<file path="src/rtl/seg_pkg.sv">
// Shared constants for the scanned 7-segment decoder: segment codes for hex 0..F,
// digit count and the capture FSM state type.
package seg_pkg;

  localparam int NUM_DIGITS = 4;

  // Active-high segment codes, bit order {a,b,c,d,e,f,g}.
  localparam logic [6:0] SEG_0 = 7'h7E;
  localparam logic [6:0] SEG_1 = 7'h30;
  localparam logic [6:0] SEG_2 = 7'h6D;
  localparam logic [6:0] SEG_3 = 7'h79;
  localparam logic [6:0] SEG_4 = 7'h33;
  localparam logic [6:0] SEG_5 = 7'h5B;
  localparam logic [6:0] SEG_6 = 7'h5F;
  localparam logic [6:0] SEG_7 = 7'h70;
  localparam logic [6:0] SEG_8 = 7'h7F;
  localparam logic [6:0] SEG_9 = 7'h73;
  localparam logic [6:0] SEG_A = 7'h77;
  localparam logic [6:0] SEG_B = 7'h1F;
  localparam logic [6:0] SEG_C = 7'h4E;
  localparam logic [6:0] SEG_D = 7'h3D;
  localparam logic [6:0] SEG_E = 7'h4F;
  localparam logic [6:0] SEG_F = 7'h47;

  typedef enum logic [1:0] {
    ST_WAIT   = 2'd0,
    ST_SETTLE = 2'd1,
    ST_HELD   = 2'd2
  } scan_state_e;

endpackage

</file>
<file path="src/rtl/seg2hex.sv">
// Combinational 7-segment pattern to hex nibble decoder; legal is low for any
// pattern that is not one of the sixteen hex glyphs.
module seg2hex
  import seg_pkg::*;
(
  input  logic [6:0] seg,
  output logic [3:0] hex,
  output logic       legal
);

  always_comb begin
    hex   = 4'h0;
    legal = 1'b1;
    case (seg)
      SEG_0:   hex = 4'h0;
      SEG_1:   hex = 4'h1;
      SEG_2:   hex = 4'h2;
      SEG_3:   hex = 4'h3;
      SEG_4:   hex = 4'h4;
      SEG_5:   hex = 4'h5;
      SEG_6:   hex = 4'h6;
      SEG_7:   hex = 4'h7;
      SEG_8:   hex = 4'h8;
      SEG_9:   hex = 4'h9;
      SEG_A:   hex = 4'hA;
      SEG_B:   hex = 4'hB;
      SEG_C:   hex = 4'hC;
      SEG_D:   hex = 4'hD;
      SEG_E:   hex = 4'hE;
      SEG_F:   hex = 4'hF;
      default: legal = 1'b0;
    endcase
  end

endmodule

</file>
<file path="src/rtl/seg_scan_decoder.sv">
// Recovers a 4-digit hex value from a multiplexed 7-segment display bus by capturing
// each digit once it has been stable for SETTLE_CYCLES, and emitting complete frames.
module seg_scan_decoder
  import seg_pkg::*;
#(
  parameter int SETTLE_CYCLES = 4
) (
  input  logic        clk,
  input  logic        rst_n,
  input  logic [3:0]  an,
  input  logic [6:0]  seg,
  output logic [15:0] value,
  output logic        frame_valid,
  output logic        frame_err,
  output scan_state_e dbg_state
);

  // cnt_q reaches this value on the last cycle before the capture edge.
  localparam logic [7:0] SETTLE_LAST = 8'(SETTLE_CYCLES - 2);

  logic [10:0]           in_q, in_d;
  logic [7:0]            cnt_q, cnt_d;
  scan_state_e           state_q, state_d;
  logic [15:0]           digit_q, digit_d;
  logic [NUM_DIGITS-1:0] seen_q, seen_d;
  logic                  err_q, err_d;
  logic [15:0]           value_q, value_d;
  logic                  fv_q, fv_d;
  logic                  fe_q, fe_d;

  logic [3:0] hex;
  logic       legal;
  logic       changed, one_hot, capture, emit;

  seg2hex u_seg2hex (
    .seg   (seg),
    .hex   (hex),
    .legal (legal)
  );

  always_comb begin
    in_d    = {an, seg};
    changed = (in_d != in_q);
    one_hot = $onehot(an);
    cnt_d   = changed ? 8'd0 : ((cnt_q == 8'hFF) ? cnt_q : cnt_q + 8'd1);

    capture = !changed && one_hot && (state_q == ST_SETTLE) && (cnt_q == SETTLE_LAST);

    state_d = state_q;
    if (changed) begin
      state_d = one_hot ? ST_SETTLE : ST_WAIT;
    end else if (capture) begin
      state_d = ST_HELD;
    end

    digit_d = digit_q;
    for (int i = 0; i < NUM_DIGITS; i++) begin
      if (capture && an[i] && legal) digit_d[4*i +: 4] = hex;
    end

    // A capture on the emission cycle starts the next frame with only its own contribution.
    emit    = (seen_q == {NUM_DIGITS{1'b1}});
    seen_d  = (emit ? '0 : seen_q) | (capture ? an : '0);
    err_d   = (emit ? 1'b0 : err_q) | (capture && !legal);
    value_d = emit ? digit_q : value_q;
    fv_d    = emit;
    fe_d    = emit && err_q;
  end

  always_ff @(posedge clk) begin
    if (!rst_n) begin
      in_q    <= '0;
      cnt_q   <= '0;
      state_q <= ST_WAIT;
      digit_q <= '0;
      seen_q  <= '0;
      err_q   <= 1'b0;
      value_q <= '0;
      fv_q    <= 1'b0;
      fe_q    <= 1'b0;
    end else begin
      in_q    <= in_d;
      cnt_q   <= cnt_d;
      state_q <= state_d;
      digit_q <= digit_d;
      seen_q  <= seen_d;
      err_q   <= err_d;
      value_q <= value_d;
      fv_q    <= fv_d;
      fe_q    <= fe_d;
    end
  end

  assign value       = value_q;
  assign frame_valid = fv_q;
  assign frame_err   = fe_q;
  assign dbg_state   = state_q;

endmodule

</file>
<file path="config.mk">
export PLATFORM = ihp-sg13g2
export DESIGN_NAME = seg_scan_decoder
export DESIGN_NICKNAME = d
export VERILOG_FILES = /design/src/rtl/seg_pkg.sv /design/src/rtl/seg2hex.sv /design/src/rtl/seg_scan_decoder.sv
export SDC_FILE = /design/constraint.sdc
export NUM_CORES = 1
export LEC_CHECK = 0
export BUFFER_PORTS_ARGS = -buffer_cell sg13g2_buf_2
export CORE_ASPECT_RATIO = 0.7
export CORE_MARGIN = 20
export CORE_UTILIZATION = 27
export CTS_BUF_LIST = sg13g2_buf_4
export CTS_CLUSTER_DIAMETER = 80
export CTS_CLUSTER_SIZE = 7
export DETAILED_ROUTE_END_ITERATION = 16
export PLACE_DENSITY_LB_ADDON = 0.15
export SETUP_SLACK_MARGIN = 0.5
export SLEW_MARGIN = 40
export SYNTH_ARGS = -nofsm -noshare
export SYNTH_HDL_FRONTEND = slang
export SYNTH_SLANG_ARGS = --single-unit
export TNS_END_PERCENT = 10
</file>
<file path="constraint.sdc">
create_clock -name clk -period 1.14 [get_ports clk]
set_clock_uncertainty 0.05 [all_clocks]
set_input_delay 0.057 -clock clk [delete_from_list [all_inputs] [get_ports clk]]
set_output_delay 0.057 -clock clk [all_outputs]
set_load 0.05 [all_outputs]
</file>
; Word-level counts from Yosys, hierarchy flattened
; Index checks and enable logic that the tools add are counted.
[op_classes]
reduce_logical = 18
n_bitwise = 3
addsub = 4
n_eq_ne = 22
muxes = 8
[ops]
columns = op, n
row1 = 7-bit equality test (second input constant), 12
row2 = 4-bit case mux with 15 select lines, 1
row3 = 7-bit by 6-bit equality test with 1-bit output (second input constant), 3
row4 = 16-bit OR reduction, 1
row5 = 1-bit logical AND, 13
row6 = 11-bit inequality test, 1
row7 = 8-bit by 1-bit adder with 8-bit output (second input constant), 1
row8 = 8-bit by 2-bit equality test with 1-bit output (second input constant), 1
row9 = 8-bit equality test (second input constant), 1
row10 = 4-bit 2-to-1 mux, 2
row11 = 7-bit by 5-bit equality test with 1-bit output (second input constant), 1
row12 = 1-bit by 1-bit adder with 2-bit output, 2
row13 = 4-bit equality test (second input constant), 1
row14 = 2-bit 2-to-1 mux, 2
row15 = 4-bit OR, 1
row16 = 2-bit by 2-bit adder with 3-bit output, 1
row17 = 3-bit by 1-bit equality test with 1-bit output (second input constant), 1
row18 = 1-bit 2-to-1 mux, 3
row19 = 2-bit by 1-bit equality test with 1-bit output (second input constant), 1
row20 = 1-bit zero test, 2
row21 = 2-bit nonzero test, 1
row22 = 2-bit OR reduction, 1
row23 = 1-bit inverter, 1
row24 = 1-bit OR, 1
[totals]
input_bits = 13
wordCells = 67
regBits = 60
output_inout_bits = 20

; Longest topological paths before layout
; Gate-level depths: netlist of run 1.
[logic_depth]
word_depth = 8
depth_mapped = 9
mapped_depth_nobuf = 6

; Modules after synthesis
; A second synthesis of run 1 with hierarchy kept.
[hier_totals]
hier_cells = 290
area_unflattened_um2 = 5515.7
[modules_own_cells]
columns = mod, seq_area_each_um2, area_each_um2, cells_per_inst, n_inst
row1 = seg_scan_decoder, 2939.3, 4891.6, 232, 1
row2 = seg2hex, 0.0, 624.1, 58, 1

; Least setup slack after synthesis of run 1
; Ideal clock, no wire load.
[synth_timing]
kind = register to register
start = register state_q[1], in the netlist dbg_state[1]
end = register digit_q[11]
arrival_time_ns = 1.207
stages_incl_launch_ff = 8
slack_ns = -0.235
setup_ns = 0.118
period_less_slack_ns = 1.375
path_buffers = 1
t_required_ns = 0.972
path_cell_list = dfrbpq_1 -> nor4_1 -> nand4_1 -> a21o_1 -> buf_2 -> nor2_2 -> nand3_1 -> mux2_1
[synth_between]
elab_chain_len = 5
[synth_rtl]
columns = item, line
row1 = from (decl), seg_scan_decoder.sv:23  ; scan_state_e state_q, state_d;
row2 = from (signal assigned), seg_scan_decoder.sv:84  ; state_q <= state_d;
row3 = 2-bit by 1-bit equality test with 1-bit output, seg_scan_decoder.sv:47  ; capture = !changed && one_hot && (state_q == ST_SETTLE) && (cnt_q == SETTLE_LAST);
row4 = 1-bit logical AND (2 in series), seg_scan_decoder.sv:47
row5 = 1-bit logical AND (2 in series), seg_scan_decoder.sv:58  ; if (capture && an[i] && legal) digit_d[4*i +: 4] = hex;
row6 = to (signal assigned), seg_scan_decoder.sv:85  ; digit_q <= digit_d;
row7 = to (decl), seg_scan_decoder.sv:24  ; logic [15:0] digit_q, digit_d;
; No other way between the ends.
; A chain may end at the register's enable or synchronous reset.

; Worst setup path in the final report of run 1
[layout_timing]
start = register in_q[1]
end = register digit_q[7]
[layout_between]
elab_chain_len = 7
[layout_rtl]
columns = item, line
row1 = from (decl), seg_scan_decoder.sv:21  ; logic [10:0] in_q, in_d;
row2 = from (signal assigned), seg_scan_decoder.sv:82  ; in_q <= in_d;
row3 = 11-bit inequality test, seg_scan_decoder.sv:43  ; changed = (in_d != in_q);
row4 = 1-bit zero test, seg_scan_decoder.sv:47
row5 = 1-bit logical AND (3 in series), seg_scan_decoder.sv:47
row6 = 1-bit logical AND (2 in series), seg_scan_decoder.sv:58
; No other way between the ends.

==> reports/metrics.yaml, run 1 <==
grt:
  antenna_found_initial: 0
  grt_max_degree: 17
  grt_overflow: 0
  grt_pass1_wl_um: 17500
  track_usage: 0.0463
  grt_pass1_vias: 2804
outcome:
  status: "finished, violations left"
  violations: "fanout limit, setup timing"
worst_setup_path:
  critical_path.endpoint_type: "flip-flop"
  cp_data_required_time_ps: 1260
  worst_path_most_repeated_cell: "nand3_1"
  crit_type: "flip-flop to flip-flop"
  start_kind: "flip-flop"
  cpLargestDelayFamily: "simple AND/OR/NAND/NOR gates"
  path_buf_inv: 1
  path_cells: "xor2_1, nor4_2, nand3_1, nor2_2, nand3_1, buf_4, mux2_1"
  cp.arrival_ps: 1480
  slowest_delay_ps: 200
  cpMaxStageDelayCell: "nor4_2"
  crit_path_max_fanout: 5
pwr:
  internal_power_mw: 3.56
  finalPower_mw: 4.29
  pwr-share-comb: 0.061
  switching_share: 0.171
  seq_power_share: 0.668
  p_leak_nw: 809
  clockPowerShare: 0.271
  p_switching_mw: 0.733
  vdd_ir_drop_max_mv: 7.79
  power.density_mw_per_mm2: 549
timing:
  hold_violations: 0
  worst_hold_slack_ps: 25.8
  fanout_violations: 1
  rsz0062_at_grt: "true"
  finalWorstSetupSlack_ps: -228
  slew_viol_final: 0
  max_slew.worst_pin.slew_ps: 287
  fmax_mhz: 731
  finalCriticalPeriod_ps: 1370
  slew_headroom: 0.885
  finalCritPeriodShare: 1.20
  setup_viol: 31
floorplan:
  die_h_um: 160
  io_pins: 33
  start_util: 0.277
  core_mm2: 0.0200
  row_count: 31
  tap_cells: 0
  die_w_um: 211
  die-area_mm2: 0.0338
yosys:
  ys_seq_area_frac: 0.530
  ys_warn_count: 1
  synth_flop_cell: "dfrbpq_1"
  ys_ff_latch: 60
  synth.distinct_cells: 30
  synth_top_area_cell: "dfrbpq_1"
  synth_area_mm2: 0.00554
  synth_top_area_frac: 0.530
  avgSynthCellArea_um2: 17.9
  synthTopCellsByArea: "dfrbpq_1 53%, mux2_1 9.2%, and2_1 6.2%"
  synth_cells: 309
place:
  placed_cells: 474
  dp_slack_ps: -306
  placed_area_mm2: 0.00689
  dp.final_hpwl_um: 8330
  gp_congestion: 0.476
  numPortBuffers: 32
clock_tree:
  clkSinkCount: 60
  root_buffer: "buf_4"
  cts-buffers-inserted: 17
  cts_max_level: 4
  cts_tree: "done"
  clock_latency_ps: 290
  path_clk_slew_ps: 40
  ctsLongestPathBuffers: 2
final_layout:
  final_cell_area_mm2: 0.00782
  layout.nets: 513
  layout.cells.non_filler: 513
  n_antenna_cell: 0
  drive_gt1_frac: 0.218
  fillerInstances: 1278
  area_growth_pct: 41.0
detailed_routing:
  drt_wl_total_um: 11000
  dr.pass1.iters: 4
  ant_nets: 0
  drt-initial-drc-count: 70
  post-route-drc-count: 0
  vias_per_cell: 4.91
  via_count: 2517
  drt-wirelength-per-cell_um: 21.4
job:
  drv_cap: 0
min_path:
  min_path_type: "input port to flip-flop"
what timing repair did:
action                                  CTS  global route
resized for setup                        68            11
endpoints found under the setup margin   69            69
pin swaps                                 8             8
hold buffers                              6             0
setup buffers                             1             0
hold endpoints to repair                  6             0
worst paths after layout:
path         depth (start not counted)                 endpoint  slack [ps]                from
max                                  7  digit_q[7]$_SDFFE_PN0P_        -230  in_q[1]$_SDFF_PN0_
min reg2reg                          1     frame_err$_SDFF_PN0_         230    err_q$_SDFF_PN0_
min                                  3       in_q[6]$_SDFF_PN0_          30              seg[6]
max reg2reg                          7  digit_q[7]$_SDFFE_PN0P_        -230  in_q[1]$_SDFF_PN0_
worst min-delay path, delay by kind of cell:
family	cells	cell delay, ps
buffers and inverters	2	190
AND/OR/NAND/NOR	1	80
final cells by class:
cell class / instances / area, µm² / share of cell area
flip-flops and latches: 60 / 2970 / 0.380
multi-input cells: 219 / 2430 / 0.311
repair buffers: 133 / 1600 / 0.205
tie cells: 60 / 435 / 0.0557
clock buffers: 17 / 247 / 0.0316
clock inverters: 15 / 81.6 / 0.0104
inverters: 9 / 50.8 / 0.00650
metal layers:
metal,vias up,track usage,routed length (µm)
Metal1,1425,-,-
Metal2,1074,0.103,5450
Metal3,16,0.0842,5460
Metal4,2,0,45
Metal5,-,0,32
synthesized netlist by cell type, drive strengths merged, types with 2 or more instances:
cell type  count
a21o           5
a21oi         23
a22oi          2
and2          38
and3           3
buf           20
dfrbpq        60
inv            9
mux2          28
nand2         17
nand2b         3
nand3         10
nand3b         2
nand4          7
nor2          22
nor2b         15
nor3           9
nor4           5
o21ai          9
or2            2
xor2          17
power by group through the flow:
| stage | Sequential (mW) | Combinational, mW | Clock [mW] |
|---|---|---|---|
| after floorplan | 2.90 | 0.132 | 0 |
| after global placement | 2.90 | 0.233 | 0 |
| after detailed placement | 2.90 | 0.233 | 0 |
| after CTS | 2.87 | 0.260 | 1.21 |
| after global routing | 2.87 | 0.290 | 1.32 |
| final | 2.87 | 0.260 | 1.17 |
sequential cells by signal, indices dropped and copies added, names as in the netlist:
signal / count
frame_err: 1
frame_valid: 1
err_q: 1
value: 16
digit_q: 16
seen_q: 4
dbg_state: 2
in_q: 11
cnt_q: 8
stage by stage:
step | utilization | TNS, ps
global placement | 0.344 | -8220
finish | 0.390 | -5310
CTS | 0.388 | -5330
detailed placement | 0.344 | -8240
floorplan | - | -1530
global route | 0.390 | -7440
logic make-up after synthesis:
| group | count (synthesis) | synth area share |
|---|---|---|
| AND/OR/NAND/NOR | 135 | 0.219 |
| flip-flops | 60 | 0.530 |
| AO/OA/AOI/OAI | 39 | 0.0677 |
| buffers and inverters | 29 | 0.0455 |
| multiplexers | 28 | 0.0916 |
| XOR/XNOR | 17 | 0.0445 |
| other | 1 | 0.00131 |
placed cells by master (no fill, tap or decap), drive strengths merged, types with 10 or more instances in the layout:
master and n:
xor2 17, inv 24, nand3 10, a21oi 23, mux2 28, tiehi 60
buf 144, nor2b 15, dfrbpq 60, nor2 22, and2 38, nand2 17
(Power assumes the default switching activity.)
==> run 2: changes to the inputs <==
CTS_BUF_LIST = sg13g2_buf_16   (was sg13g2_buf_4)
GPL_ROUTABILITY_DRIVEN = 0   (was unset)
==> run 2 against run 1 <==
The run still ends with fanout limit, setup timing unresolved. Register-to-register slack improved by 40 ps. Combinational power is 8.1% lower. Sequential power about the same. Final area is 4.8% higher. Non-clock buffer count decreased by 2. Total power is 44% higher. Global-route usage is essentially flat. Routed wire length grew 0.47%. Count of clock-buffer cells in the layout is the same. Flip-flop and latch count unchanged. Maximum frequency grew 3.2%. Critical path depth is the same. Critical endpoint unchanged.
==> reports/metrics.yaml, run 2 (synthesis results as in run 1) <==
final_layout:
  final_cell_mix: "72 x buf_1, 60 x tiehi, 43 x dfrbpq_1"
  area_growth_pct: 47.7
  n_antenna_cell: 0  # unchanged
  multi_input_area_mm2: 0.00243  # +0.15%
  drive_gt1_frac: 0.211  # -0.00697
  final_cell_area_mm2: 0.00819  # +4.8%
  layout.nets: 511  # -0.39%
  regArea_mm2: 0.00297  # -0.12%
  mostFrequentLayoutCell: "buf_1"
  fillerInstances: 1242  # -2.8%
  final_util: 0.409  # +0.0188
  layout.cells.non_filler: 511  # -0.39%
timing:
  finalCritPeriodShare: 1.16  # -0.0368
  slew_headroom: 0.887  # +0.00116
  finalWorstSetupSlack_ps: -186  # +42.0 ps
  slew_viol_final: 0  # unchanged
  fmax_mhz: 754  # +3.2%
  hold_violations: 0  # unchanged
  finalCriticalPeriod_ps: 1330  # -42.0 ps
  setup_viol: 31  # unchanged
  rsz0062_at_grt: "true"
  fanout_violations: 1  # unchanged
  finalSetupTns_ps: -4570  # +741 ps
  worst_hold_slack_ps: 13.4  # -12.4 ps
  max_slew.worst_pin.slew_ps: 284  # -2.91 ps
floorplan:
  start_util: 0.277  # unchanged
  core_mm2: 0.0200  # unchanged
  die_h_um: 160  # unchanged
  tap_cells: 0  # unchanged
  die-area_mm2: 0.0338  # unchanged
  row_count: 31  # unchanged
  io_pins: 33  # unchanged
  die_w_um: 211  # unchanged
place:
  placed_area_mm2: 0.00689  # unchanged
  placed_cells: 474  # unchanged
  dp.final_hpwl_um: 8330  # unchanged
  dp_slack_ps: -306  # unchanged
  numPortBuffers: 32  # unchanged
detailed_routing:
  drt-initial-drc-count: 80  # +14%
  post-route-drc-count: 0  # unchanged
  drt-wirelength-per-cell_um: 21.6  # +0.87%
  drt_wl_total_um: 11000  # +0.47%
  vias_per_cell: 4.91  # about the same
  via_count: 2509  # -0.32%
  dr.pass1.iters: 4  # unchanged
  ant_nets: 0  # unchanged
worst_setup_path:
  start_kind: "flip-flop"
  reg2reg_depth: 7  # unchanged
  r2r_slack_ps: -190  # +40 ps
  cp_data_required_time_ps: 1190  # -70 ps
  crit_type: "flip-flop to flip-flop"
  r2r_end: "digit_q[7]$_SDFFE_PN0P_"
  cp.arrival_ps: 1370  # -110 ps
  startpoint: "in_q[1]$_SDFF_PN0_"
  crit_path_max_fanout: 5  # unchanged
  r2r-start: "in_q[1]$_SDFF_PN0_"
  critical_path.endpoint_type: "flip-flop"
  endpoint: "digit_q[7]$_SDFFE_PN0P_"
grt:
  track_usage: 0.0462  # -0.0000861
  antenna_found_initial: 0  # unchanged
  grt_max_degree: 17  # unchanged
  grt_pass1_vias: 2776  # -1.0%
  grt_pass1_wl_um: 17400  # -0.90%
  grt_overflow: 0  # unchanged
pwr:
  power.density_mw_per_mm2: 755  # +37%
  vdd_ir_drop_max_mv: 9.92  # +27%
  seq_power_share: 0.466  # -0.202
  p_leak_nw: 798  # -1.3%
  switching_share: 0.166  # -0.00492
  clockPowerShare: 0.495  # +0.224
  pwr-share-comb: 0.039  # -0.022
  p_switching_mw: 1.02  # +40%
  internal_power_mw: 5.16  # +45%
  finalPower_mw: 6.19  # +44%
clock_tree:
  ctsLongestPathBuffers: 2  # unchanged
  cts_tree: "done"
  cts_max_level: 4  # unchanged
  cts-buffers-inserted: 17  # unchanged
  root_buffer: "buf_16"
  clock_latency_ps: 210  # -80 ps
  clkSinkCount: 60  # unchanged
  path_clk_slew_ps: 20  # -20 ps
job:
  drv_cap: 0  # unchanged
min_path:
  min_path_type: "input port to flip-flop"
outcome:
  status: "finished, violations left"
  violations: "fanout limit, setup timing"
-- run 2: cell type report --
cell class,instances,share of cell area
clock inverter,15,0.00997
tie,60,0.0532
sequential,60,0.363
clock buffer,17,0.0941
multi-input combinational,219,0.297
inverter,9,0.00620
timing repair buffer,131,0.177
-- run 2: how the worst min path moves through the flow --
stage / start / endpoint / slack [ps] / cells after the start
final: rst_n / in_q[0]$_SDFF_PN0_ / 10 / 2
after global routing: rst_n / in_q[0]$_SDFF_PN0_ / 20 / 2
after CTS: rst_n / in_q[0]$_SDFF_PN0_ / 10 / 2
after detailed placement: err_q$_SDFF_PN0_ / frame_err$_SDFF_PN0_ / 220 / 1
after global placement: err_q$_SDFF_PN0_ / frame_err$_SDFF_PN0_ / 220 / 1
after floorplan: an[1] / in_q[8]$_SDFF_PN0_ / 100 / 2
-- run 2: critical path: stages (launching register included) --
cell and delay [ps]:
dfrbpq_1 170, xor2_1 100, nor4_2 200, nand3_1 150
nor2_2 160, nand3_1 130, buf_4 120, mux2_1 130
-- run 2: metal layers --
| layer | global-route usage | wire [µm] |
|---|---|---|
| Metal2 | 0.105 | 5550 |
| Metal3 | 0.0824 | 5420 |
| Metal4 | 0 | 68 |
| Metal5 | 0 | 0 |
-- run 2: timing repair --
item / in CTS / in global routing
hold buffers: 0 / 0
endpoints found under the setup margin: 69 / 63
setup buffers: 3 / 2
pin swaps: 9 / 9
resized for setup: 60 / 8
-- run 2: power groups by stage --
stage / sequential, mW / clock (mW) / combinational, mW
CTS: 2.88 / 3.11 / 0.238
finish: 2.88 / 3.06 / 0.239
floorplan: 2.90 / 0 / 0.132
global placement: 2.90 / 0 / 0.233
global route: 2.88 / 3.22 / 0.268
detailed placement: 2.90 / 0 / 0.233
==> run 3: changes to the inputs <==
CTS_CLUSTER_DIAMETER = 200   (was 80)
SYNTH_HIERARCHICAL = 1   (was unset)
==> run 3 against run 2 <==
The flow still finishes with violations (fanout limit, setup timing). Via count down 4.0%. Final area down 2.2%. First-iteration DRC count up 57%. Critical path type unchanged. Clock power down 2%. Global-route usage down 0.31 points. Flip-flop and latch count unchanged. Maximum frequency up 9.3%. Critical endpoint is now digit_q[15]$_SDFFE_PN0P_.
==> reports/metrics.yaml, run 3 <==
yosys:
  synth.most_common_cell: "dfrbpq_1"
  synth_top_area_cell: "dfrbpq_1"
  synth_flop_cell: "dfrbpq_1"
  ys_ff_latch: 60  # unchanged
  synth_cells: 290  # -6.1%
  ys_warn_count: 4  # +3
  synthTopCellsByArea: "dfrbpq_1 53%, mux2_1 11%, and2_1 8.4%"
  avgSynthCellArea_um2: 19.0  # +6.0%
  synthTopCellsByCount: "60 x dfrbpq_1, 51 x and2_1, 32 x mux2_1, 17 x nand2_1, 15 x xnor2_1"
  synth_area_mm2: 0.00552  # -0.52%
  ys_seq_area_frac: 0.533  # +0.00279
  synth.distinct_cells: 30  # unchanged
  synth_top_area_frac: 0.533  # +0.00279
floorplan:
  die_h_um: 160  # -0.19%
  die_w_um: 211  # -0.21%
  io_pins: 33  # unchanged
  tap_cells: 0  # unchanged
  die-area_mm2: 0.0336  # -0.40%
  start_util: 0.285  # +0.00853
  row_count: 30  # -3.2%
  core_mm2: 0.0193  # -3.5%
final_layout:
  multi_input_area_mm2: 0.00236  # -3.2%
  regArea_mm2: 0.00297  # about the same
  area_growth_pct: 45.2
  layout.nets: 478  # -6.5%
  final_util: 0.415  # +0.00544
  drive_gt1_frac: 0.212  # +0.000390
  final_cell_mix: "60 x tiehi, 57 x buf_1, 51 x and2_1"
  n_antenna_cell: 0  # unchanged
  mostFrequentLayoutCell: "tiehi"
  fillerInstances: 1181  # -4.9%
  final_cell_area_mm2: 0.00801  # -2.2%
timing:
  slew_viol_final: 0  # unchanged
  setup_viol: 31  # unchanged
  hold_violations: 0  # unchanged
  fmax_mhz: 824  # +9.3%
  max_slew.worst_pin.slew_ps: 166  # -118 ps
  slew_headroom: 0.934  # +0.0471
  finalCritPeriodShare: 1.06  # -0.0986
  finalWorstSetupSlack_ps: -73.4  # +112 ps
  rsz0062_at_grt: "true"
  fanout_violations: 1  # unchanged
  worst_hold_slack_ps: 65.2  # +51.8 ps
  finalCriticalPeriod_ps: 1210  # -112 ps
clock_tree:
  cts_tree: "done"
  root_buffer: "buf_16"
  ctsLongestPathBuffers: 2  # unchanged
  cts_max_level: 4  # unchanged
  clock_latency_ps: 220  # about the same
  path_clk_slew_ps: 20  # about the same
  clkSinkCount: 60  # unchanged
  cts-buffers-inserted: 17  # unchanged
worst_setup_path:
  path_cells: "xnor2_1, nand4_1, nor3_2, buf_2, nand4_1, buf_4, mux2_1"
  cp.arrival_ps: 1260  # -110 ps
  r2r_slack_ps: -70  # +110 ps
  crit_type: "flip-flop to flip-flop"
  path_buf_inv: 2  # +1
  slowest_delay_ps: 190  # about the same
  worst_path_most_repeated_cell: "nand4_1"
  cpMaxStageDelayCell: "dfrbpq_2"
  cpLargestDelayFamily: "simple AND/OR/NAND/NOR gates"
  crit_path_max_fanout: 4  # -1
  start_kind: "flip-flop"
  cp_data_required_time_ps: 1190  # about the same
  critical_path.endpoint_type: "flip-flop"
place:
  placed_area_mm2: 0.00666  # -3.2%
  numPortBuffers: 32  # unchanged
  dp.final_hpwl_um: 7910  # -5.1%
grt:
  grt_pass1_wl_um: 16200  # -6.6%
  track_usage: 0.0431  # -0.00310
  grt_max_degree: 17  # unchanged
  grt_overflow: 0  # unchanged
  grt_pass1_vias: 2620  # -5.6%
  antenna_found_initial: 0  # unchanged
pwr:
  p_switching_mw: 0.952  # -7.1%
  pwr-share-comb: 0.036  # -0.003
  vdd_ir_drop_max_mv: 8.12  # -18%
  switching_share: 0.156  # -0.00971
  power.density_mw_per_mm2: 762  # +0.91%
  internal_power_mw: 5.15  # -0.18%
  clockPowerShare: 0.491  # -0.004
  seq_power_share: 0.473  # +0.007
  p_leak_nw: 768  # -3.7%
detailed_routing:
  dr.pass1.iters: 4  # unchanged
  post-route-drc-count: 0  # unchanged
  drt_wl_total_um: 10100  # -8.6%
  ant_nets: 0  # unchanged
  via_count: 2409  # -4.0%
  drt-initial-drc-count: 126  # +57%
  vias_per_cell: 5.05  # +2.9%
  drt-wirelength-per-cell_um: 21.1  # -2.1%
job:
  drv_cap: 0  # unchanged
outcome:
  status: "finished, violations left"
  violations: "fanout limit, setup timing"
min_path:
  min_path_type: "input port to flip-flop"
-- run 3: cell count changes in the layout (fill, tap and decap cells not counted), moves of 6 or more --
| cell | change |
|---|---|
| and2_1 | +13 |
| xnor2_1 | +15 |
| nor2b_1 | -6 |
| a21oi_1 | -9 |
| nor2_1 | -11 |
| xor2_1 | -14 |
| buf_1 | -15 |
-- run 3: worst min-delay path, stage by stage --
cell and delay (ps):
buf_2 80, buf_8 80, and2_1 70
-- run 3: cell families after synthesis --
kind of cell / after synthesis / synth area share
simple gates: 132 / 0.224
flops: 60 / 0.533
mux: 32 / 0.105
compound gates: 26 / 0.0451
buf+inv: 21 / 0.0441
xor+xnor: 18 / 0.0474
other cells: 1 / 0.00132
-- run 3: per-stage QoR --
step	setup TNS [ps]	cells	total power, mW	setup WS, ps
floorplan	-1920	349	3.03	-147
global placement	-5200	443	3.12	-216
detailed placement	-5100	443	3.12	-201
CTS	-2210	476	6.16	-99.6
global route	-5040	477	6.30	-183
finish	-1560	477	6.10	-73.4
-- run 3: final timing paths --
kind,from,to,cells after the start
worst max-delay path,in_q[3]$_SDFF_PN0_,digit_q[15]$_SDFFE_PN0P_,7
worst min-delay path,seg[6],in_q[6]$_SDFF_PN0_,3
worst max register to register,in_q[3]$_SDFF_PN0_,digit_q[15]$_SDFFE_PN0P_,7
worst min register to register,err_q$_SDFF_PN0_,frame_err$_SDFF_PN0_,1
-- run 3: layer usage --
layer / vias to the layer above / routed length (µm) / GRT usage
Metal3: 36 / 5300 / 0.0847
Metal2: 1024 / 4640 / 0.0875
Metal5: - / 0 / 0
Metal1: 1349 / - / -
Metal4: 0 / 147 / 0
-- run 3: timing repair --
action,4_1_cts,5_1_grt
cloned,0,0
pin swaps,17,4
hold buffers,0,1
setup endpoints to repair,69,68
endpoints found under the hold margin,0,1
setup buffers,2,0
gates resized for setup,64,11
-- run 3: power by group through the flow --
stage	logic [mW]	clock network (mW)	registers [mW]
global placement	0.219	0	2.90
detailed placement	0.216	0	2.90
finish	0.222	3.00	2.88
floorplan	0.127	0	2.90
CTS	0.219	3.06	2.88
global route	0.251	3.16	2.88
-- run 3: area by class of cell --
cell class,count,area share
Inverter,5,0.00340
Tie cell,60,0.0544
Multi-Input combinational cell,208,0.294
Sequential cell,60,0.371
Clock inverter,14,0.00951
Timing Repair Buffer,113,0.171
Clock buffer,17,0.0963
